`src/rtl/interrupt_arbiter_if.sv`:
```
// Signal bundle between the interrupt arbiter, the interrupt sources and the CPU interrupt unit.
// The arbiter connects through the slave modport and its environment through the master modport.
interface interrupt_arbiter_if #(
  parameter int NUM_SRC = 8
);
  logic [NUM_SRC-1:0] irq_req;
  logic               mask_we;
  logic [15:0]        mask_wdata;
  logic               int_ack;
  logic               eret_n;
  logic               int_signal_n;
  logic [3:0]         int_index;
  logic [NUM_SRC-1:0] pending;
  logic [NUM_SRC-1:0] mask;
  logic               busy;

  modport master (
    output irq_req, mask_we, mask_wdata, int_ack, eret_n,
    input  int_signal_n, int_index, pending, mask, busy
  );

  modport slave (
    input  irq_req, mask_we, mask_wdata, int_ack, eret_n,
    output int_signal_n, int_index, pending, mask, busy
  );
endinterface

```
`src/rtl/interrupt_arbiter.sv`:
```
// Non-nesting priority interrupt controller: latches rising edges as pending, masks them,
// and requests the lowest-numbered eligible source until the CPU acknowledges and returns.
module interrupt_arbiter #(
  parameter int NUM_SRC = 8
) (
  input  logic                clk,
  input  logic                rst,
  interrupt_arbiter_if.slave  bus
);

  typedef enum logic [1:0] {
    IDLE    = 2'd0,
    REQ     = 2'd1,
    SERVICE = 2'd2
  } state_e;

  state_e             state_q, state_d;
  logic [NUM_SRC-1:0] irq_prev_q, irq_prev_d;
  logic [NUM_SRC-1:0] pending_q, pending_d;
  logic [NUM_SRC-1:0] mask_q, mask_d;
  logic [3:0]         int_index_q, int_index_d;
  logic               int_signal_n_q, int_signal_n_d;
  logic               busy_q, busy_d;

  logic [NUM_SRC-1:0] rise_s;
  logic [NUM_SRC-1:0] eligible_s;
  logic [NUM_SRC-1:0] ack_clr_s;
  logic [3:0]         winner_s;
  logic               unused_wdata_s;

  // Upper mask bits beyond the implemented sources are deliberately discarded.
  assign unused_wdata_s = ^bus.mask_wdata;

  // Next-state, pending/mask update and registered-output precomputation.
  always_comb begin
    rise_s     = bus.irq_req & ~irq_prev_q;
    eligible_s = pending_q & ~mask_q;
    ack_clr_s  = NUM_SRC'(1) << int_index_q;

    winner_s = 4'd0;
    for (int i = NUM_SRC - 1; i >= 0; i--) begin
      winner_s = eligible_s[i] ? 4'(i) : winner_s;
    end

    state_d     = state_q;
    int_index_d = int_index_q;
    irq_prev_d  = bus.irq_req;
    pending_d   = pending_q | rise_s;

    if (bus.mask_we) begin
      mask_d = bus.mask_wdata[NUM_SRC-1:0];
    end else begin
      mask_d = mask_q;
    end

    case (state_q)
      IDLE: begin
        if (|eligible_s) begin
          state_d     = REQ;
          int_index_d = winner_s;
        end else begin
          state_d = IDLE;
        end
      end
      REQ: begin
        // A rise arriving in the ack cycle re-sets the bit being cleared.
        if (bus.int_ack) begin
          state_d   = SERVICE;
          pending_d = (pending_q & ~ack_clr_s) | rise_s;
        end else begin
          state_d = REQ;
        end
      end
      SERVICE: begin
        if (!bus.eret_n) begin
          state_d = IDLE;
        end else begin
          state_d = SERVICE;
        end
      end
      default: begin
        state_d = IDLE;
      end
    endcase

    int_signal_n_d = (state_d != REQ);
    busy_d         = (state_d != IDLE);
  end

  // State and output registers with synchronous reset.
  always_ff @(posedge clk) begin
    if (rst) begin
      state_q        <= IDLE;
      irq_prev_q     <= '0;
      pending_q      <= '0;
      mask_q         <= '1;
      int_index_q    <= 4'd0;
      int_signal_n_q <= 1'b1;
      busy_q         <= 1'b0;
    end else begin
      state_q        <= state_d;
      irq_prev_q     <= irq_prev_d;
      pending_q      <= pending_d;
      mask_q         <= mask_d;
      int_index_q    <= int_index_d;
      int_signal_n_q <= int_signal_n_d;
      busy_q         <= busy_d;
    end
  end

  assign bus.int_signal_n = int_signal_n_q;
  assign bus.int_index    = int_index_q;
  assign bus.pending      = pending_q;
  assign bus.mask         = mask_q;
  assign bus.busy         = busy_q;

endmodule

```
`src/flat_wrapper.sv`:
```
// flat-port wrapper written by rule: the top's interface ports become plain ports
module interrupt_arbiter_flat 
#(
  parameter int NUM_SRC = 8
)
  (clk, rst, bus_irq_req, bus_mask_we, bus_mask_wdata, bus_int_ack, bus_eret_n, bus_int_signal_n, bus_int_index, bus_pending, bus_mask, bus_busy);
  interrupt_arbiter_if #(.NUM_SRC(NUM_SRC)) bus_i ();
  input  logic clk;
  input  logic rst;
  input wire logic [$bits(bus_i.irq_req)-1:0] bus_irq_req;
  input wire logic [$bits(bus_i.mask_we)-1:0] bus_mask_we;
  input wire logic [$bits(bus_i.mask_wdata)-1:0] bus_mask_wdata;
  input wire logic [$bits(bus_i.int_ack)-1:0] bus_int_ack;
  input wire logic [$bits(bus_i.eret_n)-1:0] bus_eret_n;
  output wire logic [$bits(bus_i.int_signal_n)-1:0] bus_int_signal_n;
  output wire logic [$bits(bus_i.int_index)-1:0] bus_int_index;
  output wire logic [$bits(bus_i.pending)-1:0] bus_pending;
  output wire logic [$bits(bus_i.mask)-1:0] bus_mask;
  output wire logic [$bits(bus_i.busy)-1:0] bus_busy;
  assign bus_i.irq_req = bus_irq_req;
  assign bus_i.mask_we = bus_mask_we;
  assign bus_i.mask_wdata = bus_mask_wdata;
  assign bus_i.int_ack = bus_int_ack;
  assign bus_i.eret_n = bus_eret_n;
  assign bus_int_signal_n = bus_i.int_signal_n;
  assign bus_int_index = bus_i.int_index;
  assign bus_pending = bus_i.pending;
  assign bus_mask = bus_i.mask;
  assign bus_busy = bus_i.busy;
  interrupt_arbiter #(.NUM_SRC(NUM_SRC)) u_core (.clk(clk), .rst(rst), .bus(bus_i));
endmodule
```
`config.mk`:
```
export PLATFORM = ihp-sg13g2
export DESIGN_NAME = interrupt_arbiter_flat
export DESIGN_NICKNAME = d
export VERILOG_FILES = /design/src/rtl/interrupt_arbiter_if.sv /design/src/rtl/interrupt_arbiter.sv /design/src/flat_wrapper.sv
export SDC_FILE = /design/constraint.sdc
export NUM_CORES = 1
export LEC_CHECK = 0
export BUFFER_PORTS_ARGS = -buffer_cell sg13g2_buf_2
export CORE_MARGIN = 24
export CORE_UTILIZATION = 40
export CTS_CLUSTER_DIAMETER = 100
export DETAILED_ROUTE_END_ITERATION = 8
export PLACE_DENSITY_LB_ADDON = 0.3
export SLEW_MARGIN = 40
export SYNTH_ARGS = -nofsm -noshare
export SYNTH_HDL_FRONTEND = slang
export SYNTH_SLANG_ARGS = --single-unit
```
`constraint.sdc`:
```
create_clock -name clk -period 2.27 [get_ports clk]
set_input_delay 0.1135 -clock clk [delete_from_list [all_inputs] [get_ports clk]]
set_output_delay 0.1135 -clock clk [all_outputs]
set_load 0.05 [all_outputs]
```
### Yosys cells after proc, flatten, opt, wreduce, memory -nomap -nowiden

Index checks and enable logic that the tools add are counted.

* equality and inequality tests: 3
* shift-type cells: 1
* multiplexer cells: 14
* bitwise operators: 8
* reductions and logical operators: 4

Operators with widths (number)
* two-way mux 4 bit: 7
* AND 8 bit: 3
* NOT 8 bit: 3
* two-way mux 8 bit: 2
* bitwise OR 8 bit: 2
* OR reduction 8 bit: 1
* << shifter 1 x 4 -> 8 bit (first input constant): 1
* one-hot mux 2 bit (3 select lines): 1
* two-way mux 2 bit: 2
* two-way mux 3 bit: 1
* equality test 2 x 1 -> 1 bit (second input constant): 1
* equality test 2 bit (second input constant): 1
* zero test 2 bit: 1
* inequality test 2 x 1 -> 1 bit (second input constant): 1
* AND reduction 2 bit: 1
* nonzero test 2 bit: 1
* two-way mux 1 bit: 1

* register bits: 32
* input bits: 29
* output and inout bits: 22
* logic and storage cells: 37

### Depth between registers and ports, before layout

Gate-level depths: netlist of run 1.

* depth in word-level cells: 10
* gate-level depth with buffers: 5
* gate-level depth less buffers: 5

### Worst setup path after synthesis of run 1

No wires, ideal clock.

* path kind: register -> register
* start point: reg u_core.mask_q[6] (netlist: u_core.bus.mask[6])
* end point: reg u_core.state_q[0]
* setup time: 0.117 ns
* arrival time: 1.023 ns
* required time: 2.153 ns
* setup slack: 1.130 ns
* cell stages (with the launch flop): 6
* buffers on the path: 0
* clock period less this slack: 1.140 ns
* cell sequence: dfrbpq_1 > nand2b_2 > nand4_1 > nor4_2 > a21oi_2 > and2_1

* cells in the longest elaborated chain, start to end: 5

RTL lines
* from (decl): RTL line interrupt_arbiter.sv:20 `logic [NUM_SRC-1:0] mask_q, mask_d;`
* from (signal assigned): RTL line interrupt_arbiter.sv:104 `mask_q <= mask_d;`
* NOT 8 bit: RTL line interrupt_arbiter.sv:37 `eligible_s = pending_q & ~mask_q;`
* AND 8 bit: RTL line interrupt_arbiter.sv:37
* OR reduction 8 bit: RTL line interrupt_arbiter.sv:58 `if (|eligible_s) begin`
* two-way mux 1 bit: RTL line interrupt_arbiter.sv:58
* one-hot mux 2 bit (3 select lines): RTL line interrupt_arbiter.sv:56 `case (state_q)`
* to (signal assigned): RTL line interrupt_arbiter.sv:101 `state_q <= state_d;`
* to (decl): RTL line interrupt_arbiter.sv:17 `state_e state_q, state_d;`

Every way passes these cells.
A chain may end at the register's enable or synchronous reset.

### Final worst setup path of run 1

* start point: reg u_core.mask_q[2] (netlist: u_core.bus.mask[2])
* end point: reg u_core.state_q[0]

Same word-level chain as after synthesis.

==> results of run 1 <==
## where the power goes
part / total [W] / switching (W) / internal [W]
combinational: 0.000170 / 0.000104 / 0.0000655
sequential: 0.000789 / 0.0000202 / 0.000769
clock: 0.000271 / 0.000126 / 0.000146
## final timing paths
check	endpoint	slack, ps	depth (start not counted)
setup / recovery	u_core.state_q[0]	1230	5
setup reg to reg	u_core.state_q[0]	1230	5
hold / removal	u_core.irq_prev_q[1]	50	2
hold reg to reg	u_core.bus.pending[4]	310	2
## state kept, by name, indices dropped and copies added, names as in the netlist
| signal | cells |
|---|---|
| u_core.bus.int_index | 3 |
| u_core.irq_prev_q | 8 |
| u_core.state_q | 2 |
| u_core.bus.int_signal_n | 1 |
| u_core.bus.pending | 8 |
| u_core.bus.mask | 8 |
| u_core.bus.busy | 1 |
## layer usage
metal   global-route usage (%)  share of wire (%)  vias up
Metal1                       -                  -      640
Metal2                    11.3                 55      447
Metal3                    7.20                 42       15
Metal4                   0.228                2.9        0
Metal5                       0                  0        -
## worst max-delay path, delay by kind of cell, from the launching register on
kind | cells | cell delay [ps]
AO/OA/AOI/OAI | 1 | 110
flip-flops | 1 | 200
AND/OR/NAND/NOR | 4 | 610
## kinds of logic after synthesis
family                 Yosys count
muxes                            7
AOI/OAI and AO/OA               31
DFF                             31
other                            2
and+or+nand+nor                 63
buffers and inverters            8
## cell usage after synthesis (all sizes together)
| library cell | number | share of area, % |
|---|---|---|
| buf | 5 | 1.4 |
| dfrbpq | 31 | 58 |
| tiehi | 1 | 0.28 |
| nor4 | 1 | 0.83 |
| nand2 | 8 | 2.2 |
| nor3 | 3 | 1.0 |
| inv | 3 | 0.63 |
| and2 | 2 | 0.69 |
| nand3b | 4 | 1.9 |
| a22oi | 1 | 0.42 |
| a21oi | 16 | 5.8 |
| tielo | 1 | 0.28 |
| nand3 | 2 | 0.69 |
| or4 | 1 | 0.56 |
| nand2b | 15 | 5.8 |
| a221oi | 1 | 0.56 |
| nor2 | 3 | 0.83 |
| o21ai | 13 | 4.5 |
| nand4 | 1 | 0.42 |
| or2 | 9 | 3.1 |
| mux2 | 7 | 4.9 |
| nor2b | 14 | 4.9 |
## stage by stage
step / cells / utilization [%] / worst slack (ps) / hold slack (ps)
after floorplan: 172 / - / 1130 / 204
after global placement: 213 / 52.5 / 1240 / 276
after detailed placement: 213 / 52.5 / 1230 / 278
after CTS: 223 / 54.7 / 1220 / 39.2
after global routing: 223 / 54.7 / 1120 / 25.9
final: 223 / 54.7 / 1230 / 48.6
## layout make-up
type                            count  area [µm²]
Clock buffer                        9         131
Clock inverter                      1        5.44
Fill cell                         355        2760
Inverter                            3        16.3
Multi-Input combinational cell    101        1030
Sequential cell                    31        1520
Tie cell                           32         232
Timing Repair Buffer               46         408
==> impl_metrics.json, run 1 <==
{
  "grt_pass1_wl_um": 7700,
  "rsz0062_at_grt": "no",
  "grt_usage_pct": 4.56,
  "taps": 0,
  "synth_xor_area_share_pct": 0,
  "ys_types": 25,
  "die_width_um": 129,
  "ys_seq_area_share_pct": 58.2,
  "synth-simple-area-share_pct": 23.1,
  "slew_violations": 0,
  "hold_buffers": 0,
  "numCtsBuffers": 9,
  "cts_setup_buffers": 0,
  "cpMaxStageDelayCell": "nor4_2",
  "yosys_warnings": 1,
  "fin_skew_ps": 4.60,
  "vias": 1102,
  "r2r-start": "u_core.bus.mask[2]",
  "synth_comb_area_leader": "simple AND/OR/NAND/NOR gates",
  "crit_arrival_ps": 1150,
  "hp-class": "in2reg",
  "coreArea_um2": 6100,
  "first_iter_violations": 51,
  "tightest_slew_ps": 214,
  "power_density_nw_per_um2": 369,
  "crit_path_max_incr_delay_ps": 260,
  "overflow": 0,
  "ctsResizeCount": 0,
  "fin_crit_ps": 1040,
  "wl_metal2_um": 2860,
  "synthToLayoutAreaGrowth_pct": 27.8,
  "drc_errors": 0,
  "viasPerCell": 4.94,
  "design_area_um2": 3340,
  "drive_above_1_share_pct": 25.1,
  "timing_hold_violations_final": 0,
  "maxCapViolations": 0,
  "cts_root_buf": "buf_4",
  "final_nets": 253,
  "cts_tree": "done",
  "layout_common_cells": "buf_2, dfrbpq_1, tiehi",
  "drt-wirelength-per-cell_um": 23.4,
  "ys_ff_latch": 31,
  "antenna_cells": 0,
  "crit_required_ps": 2380,
  "htreeDepth": 3,
  "critPathKind": "reg2reg",
  "syn_area_per_cell_um2": 18.4,
  "grt_max_degree": 9,
  "tns_ps": 0,
  "cts_buffer_depth": 2,
  "status": "completed",
  "timing.slew.headroom_pct": 91.5,
  "critPathCaptureType": "flip-flop",
  "io_buffers": 41,
  "rows": 20,
  "final_common_cell": "buf_2",
  "wl_metal4_um": 149,
  "leakagePower_nw": 188,
  "cp_max_fo": 4,
  "hpwlAfterDp_um": 4230,
  "dieArea_um2": 16600,
  "syn-instance-count": 142,
  "synth_area_um2": 2610,
  "synth.area.mux_share_pct": 4.93,
  "globalplace.congestion": 0.494,
  "cts_sinks": 31,
  "final-setup-viol-count": 0,
  "ioPinCount": 51,
  "antenna_left": 0,
  "start_util_pct": 42.8,
  "crit_path_cell_trace": "nand2b_2, nand4_1, nor4_2, a21oi_2, and2_1",
  "fp.dieH_um": 129,
  "fin_crit_sh_pct": 45.8,
  "fmax_mhz": 961,
  "synth-compound-area-share_pct": 11.3,
  "antenna_found_initial": 0,
  "drt-total-wl_um": 5210,
  "insertion_delay_ps": 220,
  "p_total_w": 0.00123,
  "path_clk_slew_ps": 40,
  "drt-pass1-iter-count": 4,
  "critPathLaunch": "u_core.bus.mask[2]",
  "peakVddDrop_uv": 2180,
  "wl_metal3_um": 2210,
  "min-delay-start": "bus_irq_req[1]",
  "grt_pass1_vias": 1177,
  "drv_fanout": 0,
  "cp-start-kind": "flip-flop",
  "post_dp_cell_area_um2": 3200
}
Power figures use the tool's default switching activity.
==> run 2: changes to the inputs <==
Clock period 2.27 ns to 1.1 ns, I/O delays scaled along.
==> impl_metrics.json, run 2 (same netlist as run 1, synthesis figures left out) <==
{
  "crit_path_cell_trace": "nand2b_2, nand4_1, nor4_2, a21oi_2, and2_1",
  "rows": 20,
  "ioPinCount": 51,
  "fin_crit_ps": 1010,
  "cts_buffer_depth": 2,
  "timing_hold_violations_final": 0,
  "drt-wirelength-per-cell_um": 21.6,
  "drt-pass1-iter-count": 4,
  "cp_max_fo": 4,
  "dieArea_um2": 16600,
  "wl_metal3_um": 2150,
  "cts_sinks": 31,
  "crit_required_ps": 1210,
  "drive_above_1_share_pct": 25.7,
  "top_layer_used": "Metal4",
  "critPathCaptureType": "flip-flop",
  "synthToLayoutAreaGrowth_pct": 34.9,
  "setup_ws_ps": 91.0,
  "drv_fanout": 0,
  "crit_buf_inv": 0,
  "worst_r2r_endpoint": "u_core.state_q[0]",
  "die_width_um": 129,
  "grt_pass1_wl_um": 7940,
  "r2r_cells": 5,
  "fin_skew_ps": 7.64,
  "leakagePower_nw": 176,
  "overflow": 0,
  "grt_pass1_vias": 1227,
  "cp-start-kind": "flip-flop",
  "power_density_nw_per_um2": 749,
  "fin_crit_sh_pct": 91.7,
  "final_common_cell": "buf_2",
  "start_util_pct": 42.8,
  "drt-total-wl_um": 5110,
  "min-delay-start": "bus_eret_n",
  "taps": 0,
  "critical-path-top-delay-family": "simple AND/OR/NAND/NOR gates",
  "layout_common_cells": "buf_2, tiehi, dfrbpq_1",
  "htreeDepth": 3,
  "cpMaxStageDelayCell": "nor4_2",
  "antenna_left": 0,
  "r2r-start": "u_core.bus.mask[6]",
  "cts_tree": "done",
  "grt_max_degree": 9,
  "slew_violations": 0,
  "grt_usage_pct": 4.59,
  "whs_endpoint": "u_core.state_q[1]",
  "wl_metal4_um": 66,
  "maxCapViolations": 0,
  "path_clk_slew_ps": 40,
  "fp.dieH_um": 129,
  "status": "completed",
  "numCtsBuffers": 9,
  "cts_setup_buffers": 0,
  "critPathKind": "reg2reg",
  "hp-class": "in2reg",
  "peakVddDrop_uv": 4330,
  "antenna_found_initial": 0,
  "antenna_cells": 0,
  "tightest_slew_ps": 222,
  "first_iter_violations": 58,
  "viasPerCell": 4.83,
  "pre_cts_slack_ps": 75.8,
  "drc_errors": 0,
  "r2r_slack_ps": 90,
  "coreArea_um2": 6100,
  "crit_path_max_incr_delay_ps": 240,
  "fill_cells": 352,
  "hold_depth": 3,
  "hpwlAfterDp_um": 4100,
  "tns_ps": 0,
  "final_nets": 261,
  "insertion_delay_ps": 220,
  "timing.slew.headroom_pct": 91.2,
  "final-setup-viol-count": 0,
  "vias": 1144,
  "cts_root_buf": "buf_4",
  "io_buffers": 41,
  "globalplace.congestion": 0.486,
  "crit_arrival_ps": 1110,
  "wl_metal2_um": 2900,
  "fmax_mhz": 991,
  "rsz0062_at_grt": "no",
  "path_depth": 5
}
run 2: cell count changes in the layout (fill, tap and decap cells not counted), sizes merged:
cell and change:
buf +6, dlygate4sd3 +8
run 2: per-stage QoR:
stage          instances  util [%]  area [µm²]  total power (W)  hold slack [ps]
4_1_cts              237      57.7        3520          0.00266             39.4
5_1_grt              237      57.8        3520          0.00275             36.7
2_1_floorplan        172         -        2840          0.00188              145
3_5_place_dp         213      52.6        3210          0.00200              220
6_report             237      57.8        3520          0.00264             50.0
3_3_place_gp         213      52.6        3210          0.00199              217
run 2: what timing repair did:
item / 4_1_cts / 5_1_grt
setup endpoints to repair: 0 / 6
hold buffers: 8 / 0
hold endpoints to repair: 9 / 0
gates resized for setup: 0 / 1
run 2: worst reg2reg max path: stages (launching register included):
cell and delay [ps]:
dfrbpq_2 190, nand2b_2 100, nand4_1 190, nor4_2 240, a21oi_2 110, and2_1 80
run 2: routing by layer:
| metal | GRT usage, % | vias up |
|---|---|---|
| Metal3 | 7.31 | 15 |
| Metal4 | 0 | 0 |
| Metal2 | 11.6 | 469 |
| Metal5 | 0 | - |
| Metal1 | - | 660 |
run 2: how the worst max path moves through the flow:
stage / start / endpoint / slack [ps]
finish: u_core.bus.mask[6] / u_core.state_q[0] / 90
global route: u_core.bus.mask[2] / u_core.state_q[0] / 10
CTS: u_core.bus.mask[6] / u_core.state_q[0] / 60
detailed placement: u_core.bus.mask[6] / u_core.state_q[0] / 80
global placement: u_core.bus.mask[6] / u_core.state_q[0] / 90
floorplan: u_core.bus.mask[6] / u_core.state_q[0] / 50
run 2: area by class of cell:
cell class                      instances  area [µm²]  area share [%]
Clock inverter                          1        5.44           0.155
Tie cell                               32         232            6.59
Multi-Input combinational cell        101        1030            29.2
Clock buffer                           15         174            4.95
Inverter                                3        16.3           0.464
Sequential cell                        31        1530            43.3
Timing Repair Buffer                   54         539            15.3
run 2: power breakdown:
part	switching (W)	total [W]	internal, W
registers	0.0000421	0.00163	0.00159
clock network	0.000277	0.000640	0.000362
logic	0.000215	0.000366	0.000151
==> run 3: changes to the inputs <==
Settings changed: PLACE_DENSITY set to 0.66, PLACE_DENSITY_LB_ADDON 0.3 to unset.
==> impl_metrics.json, run 3 (same netlist as run 1, synthesis figures left out) <==
{
  "status": "completed",
  "cp_max_fo": 4,
  "globalplace.congestion": 0.494,
  "fin_skew_ps": 7.06,
  "post_dp_cell_area_um2": 3210,
  "antenna_found_initial": 0,
  "drt-pass1-iter-count": 4,
  "final-setup-viol-count": 0,
  "timing_hold_violations_final": 0,
  "synthToLayoutAreaGrowth_pct": 34.2,
  "drt-wirelength-per-cell_um": 22.9,
  "final_cells": 235,
  "cts_root_buf": "buf_4",
  "tns_ps": 0,
  "first_iter_violations": 67,
  "crit_path_max_incr_delay_ps": 250,
  "pre_cts_slack_ps": 71.5,
  "crit_buf_inv": 0,
  "drc_errors": 0,
  "viasPerCell": 5.14,
  "vias": 1207,
  "start_util_pct": 42.8,
  "fp.dieH_um": 129,
  "crit_path_cell_trace": "nand2b_2, nand4_1, nor4_2, a21oi_2, and2_1",
  "coreArea_um2": 6100,
  "leakagePower_nw": 180,
  "antenna_left": 0,
  "hpwlAfterDp_um": 4300,
  "final_nets": 262,
  "taps": 0,
  "rsz0062_at_grt": "no",
  "timing.slew.headroom_pct": 90.7,
  "grt_max_degree": 9,
  "design_area_um2": 3500,
  "rows": 20,
  "fill_cells": 348,
  "peakVddDrop_uv": 3820,
  "area.sequential_um2": 1530,
  "antenna_cells": 0,
  "hp-class": "in2reg",
  "numCtsBuffers": 9,
  "drive_above_1_share_pct": 25.5,
  "dieArea_um2": 16600,
  "dp_cells": 213,
  "grt_pass1_vias": 1314,
  "cpMaxStageDelayCell": "nor4_2",
  "layout_common_cells": "buf_2, tiehi, dfrbpq_1",
  "fmax_mhz": 996,
  "critPathKind": "reg2reg",
  "grt_usage_pct": 4.87,
  "utilization_pct": 57.5,
  "critPathCaptureType": "flip-flop",
  "ioPinCount": 51,
  "path_clk_slew_ps": 40,
  "insertion_delay_ps": 220,
  "io_buffers": 41,
  "multiInputGateArea_um2": 1030,
  "cts_sinks": 31,
  "htreeDepth": 3,
  "tightest_slew_ps": 233,
  "fin_crit_ps": 1000,
  "crit_required_ps": 1210,
  "slew_violations": 0,
  "setup_ws_ps": 95.5,
  "cp-start-kind": "flip-flop",
  "cts_buffer_depth": 2,
  "cts_tree": "done",
  "grt_pass1_wl_um": 8450,
  "final_common_cell": "buf_2",
  "overflow": 0,
  "fin_crit_sh_pct": 91.3,
  "maxCapViolations": 0,
  "power_density_nw_per_um2": 742,
  "critical-path-top-delay-family": "simple AND/OR/NAND/NOR gates",
  "drt-total-wl_um": 5380,
  "ctsResizeCount": 0,
  "drv_fanout": 0,
  "die_width_um": 129,
  "crit_arrival_ps": 1110
}
run 3: cell count changes in the layout (fill, tap and decap cells not counted), sizes merged:
cell,delta
buf,-2
run 3: through the flow:
step	total power, W	hold slack, ps
2_1_floorplan	0.00188	145
3_3_place_gp	0.00199	218
3_5_place_dp	0.00200	219
4_1_cts	0.00263	41.7
5_1_grt	0.00272	36.3
6_report	0.00260	55.0
run 3: where the power goes:
part           switching [W]  internal [W]
clock               0.000267      0.000332
combinational       0.000219      0.000151
sequential         0.0000421       0.00159
total               0.000528       0.00207
run 3: final cells by class:
cell class / instances / share of cell area [%]
clock buffers: 12 / 4.35
clock inverters: 1 / 0.155
inverters: 3 / 0.466
multi-input cells: 101 / 29.3
flip-flops and latches: 31 / 43.6
tie cells: 32 / 6.63
repair buffers: 55 / 15.6
run 3: worst min-delay path, stage by stage:
cell and delay (ps):
buf_2 60, nand3_1 60, a21oi_1 60
run 3: metal layers:
metal / wire length, µm / global-route usage (%)
Metal4: 208 / 0.314
Metal5: 0 / 0
Metal3: 2210 / 7.11
Metal2: 2960 / 12.7
run 3: final timing paths:
path	startpoint	endpoint	slack, ps	cells after the start
worst max-delay path	u_core.bus.mask[3]	u_core.state_q[0]	100	5
worst min-delay path	bus_eret_n	u_core.state_q[1]	60	3
worst max register to register	u_core.bus.mask[3]	u_core.state_q[0]	100	5
worst min register to register	u_core.irq_prev_q[3]	u_core.bus.pending[3]	310	2
run 3: what timing repair did:
item,in CTS,in global routing
endpoints found under the setup margin,0,3
endpoints found under the hold margin,8,0
hold buffers,8,0
setup buffers,0,1
